**config.mk**
```make
export PLATFORM = asap7
export DESIGN_NAME = tp_entrada_nota
export DESIGN_NICKNAME = d
export VERILOG_FILES = /design/src/rtl/tp_entrada_nota_pkg.sv /design/src/rtl/tp_entrada_nota_sincronizador.sv /design/src/rtl/tp_entrada_nota.sv
export SDC_FILE = /design/constraint.sdc
export NUM_CORES = 1
export LEC_CHECK = 0
export BUFFER_PORTS_ARGS = -buffer_cell BUFx3_ASAP7_75t_R
export CORE_MARGIN = 1
export CORE_UTILIZATION = 45
export CORNER = BC
export DETAILED_ROUTE_END_ITERATION = 7
export HOLD_SLACK_MARGIN = 2.0
export PLACE_DENSITY_LB_ADDON = 0.05
export SYNTH_ARGS = -nofsm -noshare
export SYNTH_HDL_FRONTEND = slang
export SYNTH_HIERARCHICAL = 1
export SYNTH_MINIMUM_KEEP_SIZE = 0
export SYNTH_SLANG_ARGS = --single-unit
```
**constraint.sdc**
```tcl
# times in ps, capacitances in fF
create_clock -name clk -period 280 [get_ports clk]
set_clock_uncertainty 15 [all_clocks]
set_input_delay 14 -clock clk [delete_from_list [all_inputs] [get_ports clk]]
set_output_delay 14 -clock clk [all_outputs]
set_load 3 [all_outputs]
```
**src/rtl/tp_entrada_nota_pkg.sv**
```systemverilog
// Shared definitions for the note entry path: debounce states and note codes.
// Also reused by the note classifier.
package tp_entrada_nota_pkg;

  typedef enum logic [1:0] {
    IDLE,
    PRESS_WAIT,
    HELD,
    RELEASE_WAIT
  } deb_state_t;

  localparam logic [2:0] NOTA_X   = 3'b000;
  localparam logic [2:0] NOTA_DO  = 3'b001;
  localparam logic [2:0] NOTA_RE  = 3'b010;
  localparam logic [2:0] NOTA_MI  = 3'b011;
  localparam logic [2:0] NOTA_FA  = 3'b100;
  localparam logic [2:0] NOTA_SOL = 3'b101;
  localparam logic [2:0] NOTA_LA  = 3'b110;
  localparam logic [2:0] NOTA_SI  = 3'b111;

  localparam int LONGPRESS_MULT = 8;

  function automatic logic [2:0] sat_inc3(
    input logic [2:0] v,
    input logic [2:0] max
  );
    return (v >= max) ? v : v + 3'd1;
  endfunction

endpackage

```
**src/rtl/tp_entrada_nota_sincronizador.sv**
```systemverilog
// tp_sincronizador: STAGES-deep flop chain bringing W asynchronous bits
// into the clk domain.
module tp_sincronizador #(
  parameter int W      = 1,
  parameter int STAGES = 2
) (
  input  logic         clk,
  input  logic         reset,
  input  logic [W-1:0] d,
  output logic [W-1:0] q
);

  logic [STAGES-1:0][W-1:0] ff;

  always_ff @(posedge clk or negedge reset) begin
    if (!reset) begin
      ff <= '0;
    end else begin
      ff <= {ff[STAGES-2:0], d};
    end
  end

  assign q = ff[STAGES-1];

endmodule

```
**src/rtl/tp_entrada_nota.sv**
```systemverilog
// Note entry stage: sync + debounce of OK button and note/tone switches.
// Optional long-press clear enabled by TP_ENTRADA_LONGPRESS_CLEAR_EN.
module tp_entrada_nota
  import tp_entrada_nota_pkg::*;
#(
  parameter int DEBOUNCE_CYCLES = 16,
  parameter int SYNC_STAGES     = 2,
  parameter int MAX_NOTES       = 4
) (
  input  logic       clk,
  input  logic       reset,
  input  logic       btn_ok_raw,
  input  logic       sw_tom_raw,
  input  logic [2:0] sw_nota_raw,
  input  logic       fim,
  output logic       ok,
  output logic       tom,
  output logic [2:0] nota,
  output logic [2:0] note_cnt,
  output logic       dropped
`ifdef TP_ENTRADA_LONGPRESS_CLEAR_EN
  ,
  output logic       clr
`endif
);

  localparam int CW = $clog2(DEBOUNCE_CYCLES + 1);
  localparam logic [CW-1:0] CNT_TERM = CW'(DEBOUNCE_CYCLES);
  localparam logic [CW-1:0] CNT_CONF = CW'(DEBOUNCE_CYCLES - 1);
  localparam logic [2:0] NMAX = 3'(MAX_NOTES);

  logic       btn_s;
  logic       tom_s;
  logic [2:0] nota_s;

  tp_sincronizador #(
    .W      (5),
    .STAGES (SYNC_STAGES)
  ) u_sync (
    .clk   (clk),
    .reset (reset),
    .d     ({btn_ok_raw, sw_tom_raw, sw_nota_raw}),
    .q     ({btn_s, tom_s, nota_s})
  );

  deb_state_t    state, state_nxt;
  logic [CW-1:0] cnt, cnt_nxt, cnt_inc;
  logic          confirm;

  always_ff @(posedge clk or negedge reset) begin
    if (!reset) begin
      state <= IDLE;
      cnt   <= '0;
    end else begin
      state <= state_nxt;
      cnt   <= cnt_nxt;
    end
  end

  // The current cycle counts toward the stable run, so compare cnt+1.
  always_comb begin
    state_nxt = state;
    cnt_nxt   = cnt;
    confirm   = 1'b0;
    cnt_inc   = (cnt == CNT_TERM) ? cnt : cnt + 1'b1;
    unique case (state)
      IDLE: begin
        if (btn_s) begin
          state_nxt = PRESS_WAIT;
          cnt_nxt   = '0;
        end
      end
      PRESS_WAIT: begin
        if (!btn_s) begin
          state_nxt = IDLE;
          cnt_nxt   = '0;
        end else if (cnt_inc >= CNT_CONF) begin
          state_nxt = HELD;
          cnt_nxt   = '0;
          confirm   = 1'b1;
        end else begin
          cnt_nxt = cnt_inc;
        end
      end
      HELD: begin
        if (!btn_s) begin
          state_nxt = RELEASE_WAIT;
          cnt_nxt   = '0;
        end
      end
      RELEASE_WAIT: begin
        if (btn_s) begin
          state_nxt = HELD;
          cnt_nxt   = '0;
        end else if (cnt_inc >= CNT_CONF) begin
          state_nxt = IDLE;
          cnt_nxt   = '0;
        end else begin
          cnt_nxt = cnt_inc;
        end
      end
      default: begin
        state_nxt = IDLE;
        cnt_nxt   = '0;
      end
    endcase
  end

`ifdef TP_ENTRADA_LONGPRESS_CLEAR_EN
  localparam int LP_N = LONGPRESS_MULT * DEBOUNCE_CYCLES;
  localparam int LW   = $clog2(LP_N + 1);
  localparam logic [LW-1:0] LP_TERM = LW'(LP_N);
  localparam logic [LW-1:0] LP_FIRE = LW'(LP_N - 1);

  logic [LW-1:0] lp_cnt;
  logic          stay_held;
  logic          lp_fire;

  assign stay_held = (state == HELD) && (state_nxt == HELD);
  assign lp_fire   = stay_held && (lp_cnt == LP_FIRE);

  // Saturates at LP_TERM so the clear fires only once per hold.
  always_ff @(posedge clk or negedge reset) begin
    if (!reset) begin
      lp_cnt <= '0;
    end else if (stay_held) begin
      if (lp_cnt != LP_TERM) lp_cnt <= lp_cnt + 1'b1;
    end else begin
      lp_cnt <= '0;
    end
  end

  always_ff @(posedge clk or negedge reset) begin
    if (!reset) begin
      clr <= 1'b0;
    end else begin
      clr <= lp_fire;
    end
  end
`else
  logic lp_fire;
  assign lp_fire = 1'b0;
`endif

  always_ff @(posedge clk or negedge reset) begin
    if (!reset) begin
      ok       <= 1'b0;
      tom      <= 1'b0;
      nota     <= NOTA_X;
      note_cnt <= '0;
      dropped  <= 1'b0;
    end else begin
      ok <= confirm && !fim;
      if (confirm) begin
        if (!fim) begin
          tom      <= tom_s;
          nota     <= nota_s;
          note_cnt <= sat_inc3(note_cnt, NMAX);
        end else begin
          dropped <= 1'b1;
        end
      end
      if (lp_fire) note_cnt <= '0;
    end
  end

endmodule

```
# Yosys cells after proc, flatten, opt, wreduce, memory -nomap -nowiden
# Index checks and enable logic that the tools add are counted.
[totals] register_bits=26 output_inout_bits=9 word_cells=48
[op_classes] addsub=2 n_lt_le_gt_ge=2 eq_ne=8 muxes=17 bitwise_logic=2 n_reduce_logical=8
[op_table] operator="5-bit two-way mux" count=6
[op_table] operator="5-bit case mux with 4 select lines" count=1
[op_table] operator="2-bit two-way mux" count=6
[op_table] operator="2-bit case mux with 4 select lines" count=1
[op_table] operator="2-bit AND reduction" count=3
[op_table] operator="5-bit by 1-bit adder with 5-bit output (second input constant)" count=1
[op_table] operator="5-bit == test (second input constant)" count=1
[op_table] operator="5-bit by 4-bit greater-or-equal comparator with 1-bit output (second input constant)" count=1
[op_table] operator="2-bit == test (second input constant)" count=2
[op_table] operator="4-bit AND reduction" count=1
[op_table] operator="3-bit by 1-bit adder with 3-bit output (second input constant)" count=1
[op_table] operator="3-bit greater-or-equal comparator (second input constant)" count=1
[op_table] operator="1-bit two-way mux" count=3
[op_table] operator="3-bit by 2-bit inequality test with 1-bit output (second input constant)" count=1
[op_table] operator="3-bit inequality test (second input constant)" count=1
[op_table] operator="3-bit AND reduction" count=1
[op_table] operator="2-bit by 1-bit == test with 1-bit output (second input constant)" count=1
[op_table] operator="2-bit logical NOT" count=1
[op_table] operator="2-bit by 1-bit inequality test with 1-bit output (second input constant)" count=1
[op_table] operator="2-bit inequality test (second input constant)" count=1
[op_table] operator="1-bit inverter" count=2
[op_table] operator="1-bit logical AND" count=1
[op_table] operator="1-bit logical NOT" count=1

# Logic depth before layout (Yosys ltp)
# Gate-level depths: netlist of run 1.
[logic_depth] ltp_word=7 mapped_depth=5 mapped_depth_nobuf=4

# Hierarchy
# The synthesis of run 1 kept the hierarchy.
[modules_own_cells] module="tp_entrada_nota" n_inst=1 cells_per_inst=82 area_per_inst_um2=11.489 seq_area_each_um2=5.686
[modules_own_cells] module="tp_sincronizador" n_inst=1 cells_per_inst=26 area_per_inst_um2=4.928 seq_area_each_um2=3.791

# Worst setup path after synthesis of run 1
# No wires, ideal clock.
[synth_timing] path_type="reg2reg" from="reg cnt[1]" to="reg note_cnt[2]" t_arrival_ps=151.0 required_ps=249.8 path_slack_ps=98.8 stages_incl_launch_ff=5 path_buffers=1 path_cell_list="DFFASRHQNx1 -> OR4x1 -> BUFx6f -> OR5x1 -> NAND2x1"
[synth_between] elab_chain_len=7 word_cells_on_any_way=8
[synth_rtl] element="start, declared" line_no="tp_entrada_nota.sv:47" source="logic [CW-1:0] cnt, cnt_nxt, cnt_inc;"
[synth_rtl] element="start signal, assigned" line_no="tp_entrada_nota.sv:56" source="cnt <= cnt_nxt;"
[synth_rtl] element="5-bit by 1-bit adder with 5-bit output / 5-bit == test (equally long branches)" line_no="tp_entrada_nota.sv:65" source="cnt_inc = (cnt == CNT_TERM) ? cnt : cnt + 1'b1;"
[synth_rtl] element="5-bit two-way mux *" line_no="tp_entrada_nota.sv:65"
[synth_rtl] element="5-bit by 4-bit greater-or-equal comparator with 1-bit output *" line_no="tp_entrada_nota.sv:77" source="end else if (cnt_inc >= CNT_CONF) begin"
[synth_rtl] element="1-bit two-way mux *" line_no="tp_entrada_nota.sv:77"
[synth_rtl] element="1-bit two-way mux *" line_no="tp_entrada_nota.sv:74" source="if (!btn_s) begin"
[synth_rtl] element="1-bit two-way mux *" line_no="tp_entrada_nota.sv:66" source="unique case (state)"
[synth_rtl] element="3-bit AND reduction (no source line) *"
[synth_rtl] element="end signal, assigned" line_no="tp_entrada_nota.sv:158" source="note_cnt <= sat_inc3(note_cnt, NMAX);"
[synth_rtl] element="end, declared" line_no="tp_entrada_nota.sv:19" source="output logic [2:0] note_cnt,"
# Every way passes the cells marked *; elsewhere a longest branch is shown, timed or not.
# A chain may end at the register's enable or synchronous reset.

# Worst setup path in the final report of run 1
[layout_timing] from="reg cnt[1]" to="reg note_cnt[1]"
# Same word-level chain as after synthesis.

==> results.md, run 1 <==
* Clock Path Buffers at 2
* Clk slew on worst S/H paths at 33 ps
* GP Congestion at 0.4787
* Crit path launch: cnt[1]
* Worst-path maximum fanout at 13
* Vias in the first global route at 1072
* Arrival time worst endpoint at 219 ps
* IO Pins at 17
* Crit path buffers/inverters at 0
* IO Port Bufs at 16
* Fraction of layout cells with a size suffix above 1 at 38.60%
* Die area at 64.64 sq um
* FF+latch count, synth at 25
* Final slew viol count at 0
* Largest net degree at the start of global routing at 26
* Synth unique cells at 22
* Grt M4 use at 1.573%
* Synthesized cell area at 16.42 sq um
* Core box area at 35.60 sq um
* Root Driver: BUFx2
* Worst setup slack after layout at 73.42 ps
* Cts bufs inserted at 3
* Fin crit share at 73.78%
* Critical path cell sequence: OR4x1, OR5x1, XNOR2x2
* Iteration-0 DRC Markers at 16
* Routed wire length at 251 um
* Slowest stage delay, CP at 62 ps
* Area Overhead vs Synth at 32.77%
* CTS tree: done
* Final min period at 206.6 ps
* Drt wl/cell at 1.167 um
* Total number of H-tree levels at 1
* GR Layer Usage M2 at 9.959%
* Max VDD drop at 2822 uV
* Primary FF master, synth: DFFASRHQNx1
* Worst setup SP type: flip-flop
* Synth warnings at 33
* Clock latency on the worst-skew pair at 38 ps
* RSZ-0062 raised after global routing: false
* Global Route Usage Sum at 5.160%
* DR vias at 1091
* Die height at 8.040 um
* Maxcap violations at 0
* Post-synth ARST share at 100.0%
* FMAX at 4.841 GHz
* Rows at 22
* Required time worst endpoint at 292 ps
* CTS resizes at 0
* DR DRC count at 0
* Fillers at 188
* Dpl ws at 76.73 ps
* Final Setup Violations at 0
* Syn_area_per_cell at 0.1520 sq um
* Power density over cell area at 9369 mW/mm^2
* Clock sinks at 25
* HPWL Detailed at 170.9 um
* Hold_buf cts at 26
* Multi-input logic area at 4.709 sq um
* Sequential cell area fraction in the yosys report at 57.73%
* Die X-Extent at 8.040 um
* Slew @ Worst Pin at 77.31 ps
* Final nets at 180
* Pre-Repair DR Iteration Count at 2
* Remaining global-route overflow at 0
* Top Family by Delay on Critical Path: simple AND/OR/NAND/NOR gates
* Slowest cell on crit path: DFFASRHQNx1
* Tot Pwr at 204.2 uW
* Crit Path Category: flip-flop to flip-flop
* Most common cell after layout, fill and taps aside: BUFx2
* Register Area at 9.477 sq um
* Setup_tns at 0 ps
* Vias/cell at 5.074
* Setup Buffers After CTS at 0
* Antenna-violating nets left at 0
* R2r startpoint: cnt[1]
* Initial core utilization at 46.11%
* Most frequent cells in the layout: BUFx2 (30), DFFASRHQNx1 (25), TIEHIx1 (25)
* Worst min path class: input port to asynchronous set/reset pin
* Outcome: completed
* Syn Inst Count at 108
* Diodes inserted at 0
* Max-slew headroom at 75.84%
* Hold Violations, Final at 0
* Gr busiest metal: M3
* M3 Use GR at 11.44%
* Leakage power at 0.01010 uW
* CP endpoint kind: flip-flop
* First-pass GRT wire length at 439 um
[flip-flops by register name, indices dropped and copies added, names as in the netlist]
name	count
state	2
nota	3
u_sync/ff	5
note_cnt	3
cnt	4
tom	1
ok	1
dropped	1
u_sync/q	5
[cells in the mapped netlist, types with 3 or more instances]
| library cell | instances | area (sq um) |
|---|---|---|
| AND3x1 | 5 | 0.4374 |
| NAND2x1 | 4 | 0.3499 |
| OR4x1 | 6 | 0.6124 |
| OAI21x1 | 3 | 0.3499 |
| INVx3 | 10 | 0.7290 |
| DFFASRHQNx1 | 25 | 9.477 |
| AND4x1 | 4 | 0.4082 |
| INVx1 | 19 | 0.8311 |
| BUFx2 | 6 | 0.4374 |
| AND5x1 | 3 | 0.3499 |
| OR3x1 | 5 | 0.4374 |
| XNOR2x2 | 3 | 0.4811 |
[path summary, 6_finish.rpt]
kind,cells past startpoint,end,slack (ps)
max,3,note_cnt[1],73
min,4,nota[1],3
max reg2reg,3,note_cnt[1],73
min reg2reg,1,u_sync/q[3],20
max in group asynchronous,4,cnt[2],228
min in group clk,5,u_sync/ff[2],4
[cells by family after synthesis]
group / Yosys count / share of synthesized area [%]
other: 2 / 0.5329
flip-flops: 25 / 57.73
buffers and inverters: 36 / 13.06
AO/OA/AOI/OAI: 7 / 4.440
XOR/XNOR: 4 / 3.908
AND/OR/NAND/NOR: 34 / 20.34
[where the power goes]
part	internal [uW]	switching (uW)
Clock	17.2	41.9
Sequential	106	5.28
Combinational	16.3	17.6
[routing by layer]
layer	vias up	routed length [um]
M7	-	0
M6	0	0
M5	0	7
M4	10	17
M3	45	132
M2	597	94
M1	439	-
[worst register-to-register path, delay by kind of cell, from the launching register on]
family           cells  stage delay, ps
XOR/XNOR             1              22
flip-flops           1              62
AND/OR/NAND/NOR      2              99
[through the flow]
| step | area (sq um) | util, % | instances | hold slack (ps) |
|---|---|---|---|---|
| 6_report | 21.80 | 61.22 | 215 | 2.683 |
| 4_1_cts | 21.72 | 61.02 | 214 | 2.301 |
| 3_3_place_gp | 19.52 | 54.83 | 184 | -0.8169 |
| 5_1_grt | 21.80 | 61.22 | 215 | 2.270 |
| 3_5_place_dp | 19.52 | 54.83 | 184 | -0.7716 |
| 2_1_floorplan | 17.42 | - | 131 | -17.90 |
[layout make-up]
cell class              count  area share, %
well taps                  44          5.886
inverters                  29          7.157
tie cells                  25          5.017
clock inverters             1         0.4013
clock buffers               3          1.003
multi-input cells          45          21.61
repair buffers             43          15.45
flip-flops and latches     25          43.48
No activity file was read; power rests on OpenSTA's default activity.
==> run 2: changes to the inputs <==
clock period = 190 ps   (was 280 ps; I/O delays follow)
==> run 2 against run 1 <==
Worst hold slack gained 1.9 ps. Clock power rose by 51%. Global-route usage about the same. Cell count is 5.1% higher. Combinational power up 63%. Sequential cell count did not move. Wire length up 1.6%. Maximum frequency is 14% higher. Design area up 4.0%. Non-clock buffer count grew 11. Setup slack worse by 64 ps. Critical path type unchanged. Critical endpoint is now nota[2]. Highest routed layer unchanged.
==> results.md, run 2 (synthesis results as in run 1) <==
* DR vias at 1137
* Final Setup Violations at 0
* IO Pins at 17
* Clock Path Buffers at 2
* Max-slew headroom at 73.81%
* Root Driver: BUFx2
* Reg2reg path depth at 5
* Rows at 22
* Largest net degree at the start of global routing at 26
* Clock sinks at 25
* Die X-Extent at 8.040 um
* Maxcap violations at 0
* Cts bufs inserted at 3
* Max VDD drop at 4164 uV
* Remaining global-route overflow at 0
* Slew @ Worst Pin at 83.82 ps
* Vias in the first global route at 1077
* Antenna-violating nets left at 0
* Die area at 64.64 sq um
* Clk slew on worst S/H paths at 33 ps
* CP endpoint kind: flip-flop
* Fin crit share at 95.26%
* Arrival time worst endpoint at 191 ps
* Fraction of layout cells with a size suffix above 1 at 42.31%
* IO Port Bufs at 16
* Most frequent cells in the layout: BUFx2 (36), DFFASRHQNx1 (25), TIEHIx1 (25)
* Outcome: completed
* Power density over cell area at 13550 mW/mm^2
* Pre-Repair DR Iteration Count at 2
* Core box area at 35.60 sq um
* Total number of H-tree levels at 1
* Global Route Usage Sum at 5.162%
* Util after Layout at 63.68%
* Drt wl/cell at 1.128 um
* Leakage power at 0.01109 uW
* Area Overhead vs Synth at 38.10%
* Worst setup SP type: flip-flop
* Highest routed layer: M5
* HPWL Detailed at 173.7 um
* Iteration-0 DRC Markers at 16
* DR DRC count at 0
* Initial core utilization at 46.11%
* Setup_tns at 0 ps
* Wl on M2 at 96 um
* GP Congestion at 0.4807
* Die height at 8.040 um
* Setup Buffers After CTS at 0
* Final nets at 191
* CTS resizes at 0
* Hold Violations, Final at 0
* Final slew viol count at 0
* Vias/cell at 5.031
* Required time worst endpoint at 200 ps
* Wire length on M4 at 18 um
* Final min period at 181.0 ps
* Hold_buf cts at 33
* First-pass GRT wire length at 441 um
* RSZ-0062 raised after global routing: false
* Diodes inserted at 0
* Routed wire length at 255 um
* Worst-path maximum fanout at 10
* Most common cell after layout, fill and taps aside: BUFx2
* Worst min path class: input port to asynchronous set/reset pin
* FMAX at 5.525 GHz
* Crit Path Category: flip-flop to flip-flop
* Clock latency on the worst-skew pair at 38 ps
* CTS tree: done
* M3 Wirelength at 133 um
-- run 2: cell types whose count changed in the layout (fill, tap and decap cells not counted), sizes merged --
cell	delta
BUF	+11
-- run 2: final cells by class --
type                    instances  area, sq um
tie cells                      25        1.094
flip-flops and latches         25        9.477
inverters                      29        1.560
well taps                      44        1.283
fillers                       207        12.93
multi-input cells              45        4.709
clock inverters                 1      0.08748
repair buffers                 54        4.243
clock buffers                   3       0.2187
-- run 2: routing by layer --
metal / up-vias / GRT usage (%)
M1: 461 / -
M6: 0 / 0
M2: 622 / 11.14
M5: 0 / 1.718
M7: - / 0
M3: 48 / 10.75
M4: 6 / 1.636
-- run 2: worst paths after layout --
path / from / to / slack [ps]
min: reset / note_cnt[2] / 5
max: cnt[3] / nota[2] / 9
max in group asynchronous: reset / note_cnt[1] / 131
min reg2reg: u_sync/ff[0] / u_sync/q[0] / 21
min in group clk: fim / nota[1] / 10
max reg2reg: cnt[3] / nota[2] / 9
-- run 2: per-stage QoR --
| stage | hold WS, ps | area, sq um | instances | power [uW] | setup WS [ps] |
|---|---|---|---|---|---|
| 2_1_floorplan | -22.40 | 17.42 | 131 | 194.3 | 8.816 |
| 3_3_place_gp | -5.288 | 19.96 | 189 | 207.2 | 22.06 |
| 3_5_place_dp | -5.275 | 19.96 | 189 | 207.8 | 18.86 |
| 4_1_cts | 8.745 | 22.67 | 226 | 307.6 | 9.101 |
| 5_1_grt | 5.457 | 22.67 | 226 | 316.1 | 4.237 |
| 6_report | 4.550 | 22.67 | 226 | 307.2 | 9.011 |
-- run 2: critical path, stage by stage (launching register included) --
cell,delay (ps)
DFFASRHQNx1,47
OR4x1,35
BUFx3,23
OR4x1,27
BUFx2,15
OAI21x1,5
-- run 2: power by group --
part | switching, uW | internal, uW
Sequential | 6.28 | 156
Clock | 64.0 | 25.5
Combinational | 28.3 | 27.0
==> run 3: changes to the inputs <==
CORE_UTILIZATION = 40   (was 45)
REMOVE_ABC_BUFFERS = 1   (was unset)
==> run 3 against run 2 <==
Combinational power is essentially flat. Setup slack improved by 0.53 ps. Register-to-register slack barely moved. Critical path type unchanged.
==> results.md, run 3 (synthesis results as in run 1) <==
* Die X-Extent at 8.406 um
* Vias/cell at 4.859
* Rows at 23
* Leakage power at 0.01096 uW
* IO Port Bufs at 16
* Util after Layout at 57.22%
* Reg2reg end: nota[2]
* Global Route Usage Sum at 5.030%
* Reg-to-reg slack, setup at 10 ps
* Final slew viol count at 0
* Max VDD drop at 3627 uV
* Placement Cell Area at 20.02 sq um
* Area Overhead vs Synth at 37.92%
* Clock Path Buffers at 2
* Required time worst endpoint at 198 ps
* CTS resizes at 0
* Die area at 70.66 sq um
* Worst setup SP type: flip-flop
* Total number of H-tree levels at 1
* IO Pins at 17
* Slew @ Worst Pin at 77.92 ps
* Fraction of layout cells with a size suffix above 1 at 41.99%
* Iteration-0 DRC Markers at 11
* Hold Violations, Final at 0
* Arrival time worst endpoint at 188 ps
* Dpl ws at 14.48 ps
* Clock latency on the worst-skew pair at 36 ps
* Final min period at 180.5 ps
* Hold WS at 9.479 ps
* Fin crit share at 94.98%
* GP Congestion at 0.4849
* Max-slew headroom at 75.65%
* RSZ-0062 raised after global routing: false
* First-pass GRT wire length at 445 um
* Antenna-violating nets left at 0
* Outcome: completed
* Maxcap violations at 0
* Core box area at 39.57 sq um
* Root Driver: BUFx2
* R2r startpoint: cnt[2]
* Most common cell after layout, fill and taps aside: BUFx2
* CP endpoint kind: flip-flop
* Wire length on M4 at 17 um
* Hold Path Origin: fim
* Fin area at 22.64 sq um
* Cts bufs inserted at 3
* Setup Buffers After CTS at 0
* Power density over cell area at 13340 mW/mm^2
* Crit Path Category: flip-flop to flip-flop
* Most frequent cells in the layout: BUFx2 (36), DFFASRHQNx1 (25), TIEHIx1 (25)
* Worst setup slack after layout at 9.540 ps
* CTS tree: done
* Vias in the first global route at 1092
* Clk slew on worst S/H paths at 29 ps
* Remaining global-route overflow at 0
* HPWL Detailed at 189.8 um
* Initial core utilization at 41.49%
* Worst-path maximum fanout at 7
* Worst min path class: input port to flip-flop
* Pre-Repair DR Iteration Count at 3
* Reg2reg path depth at 4
* Tot Pwr at 302.1 uW
* Hold_buf cts at 32
* Final nets at 190
* Routed wire length at 260 um
* M3 Wirelength at 129 um
* DR DRC count at 0
* Fillers at 224
* Worst Hold Endpoint: note_cnt[1]
* FMAX at 5.541 GHz
* Clock sinks at 25
* DR vias at 1103
* Diodes inserted at 0
* Die height at 8.406 um
* Wl on M2 at 102 um
* Worst Hold Path Cells at 5
* Final Setup Violations at 0
* Largest net degree at the start of global routing at 26
* Drt wl/cell at 1.145 um
-- run 3: final cells by class --
class | instances | area (sq um) | area share (%)
tie cells | 25 | 1.094 | 4.829
inverters | 29 | 1.560 | 6.890
flip-flops and latches | 25 | 9.477 | 41.85
multi-input cells | 45 | 4.709 | 20.80
clock buffers | 4 | 0.2916 | 1.288
repair buffers | 53 | 4.170 | 18.42
well taps | 46 | 1.341 | 5.924
-- run 3: power breakdown --
group,total (uW),internal [uW],switching [uW]
clock,84.6,28.3,56.3
sequential,162,156,6.29
combinational,55.2,27.0,28.1
total,302,211,90.7
-- run 3: metrics by stage --
| step | setup TNS, ps | std cells |
|---|---|---|
| 2_1_floorplan | -4.662 | 124 |
| 3_3_place_gp | 0 | 191 |
| 3_5_place_dp | 0 | 191 |
| 4_1_cts | 0 | 227 |
| 5_1_grt | 0 | 227 |
| 6_report | 0 | 227 |
-- run 3: critical path: stages, from the launching register on --
cell         delay, ps
DFFASRHQNx1         48
OR4x1               42
BUFx3               24
OR4x1               30
OAI21x1              7
-- run 3: worst max-delay path by stage --
stage | to | slack (ps) | from
floorplan | note_cnt[1] | -5 | cnt[1]
global placement | tom | 17 | cnt[2]
detailed placement | nota[2] | 14 | state[0]
CTS | nota[2] | 9 | state[0]
global route | nota[2] | 5 | state[0]
finish | nota[2] | 10 | cnt[2]
-- run 3: routing by layer --
metal | part of all wire, % | vias to the layer above | GRT usage, %
M1 | - | 459 | -
M2 | 39 | 587 | 10.50
M3 | 50 | 43 | 10.10
M4 | 6.5 | 14 | 1.801
M5 | 3.8 | 0 | 2.331
M6 | 0 | 0 | 0
M7 | 0 | - | 0
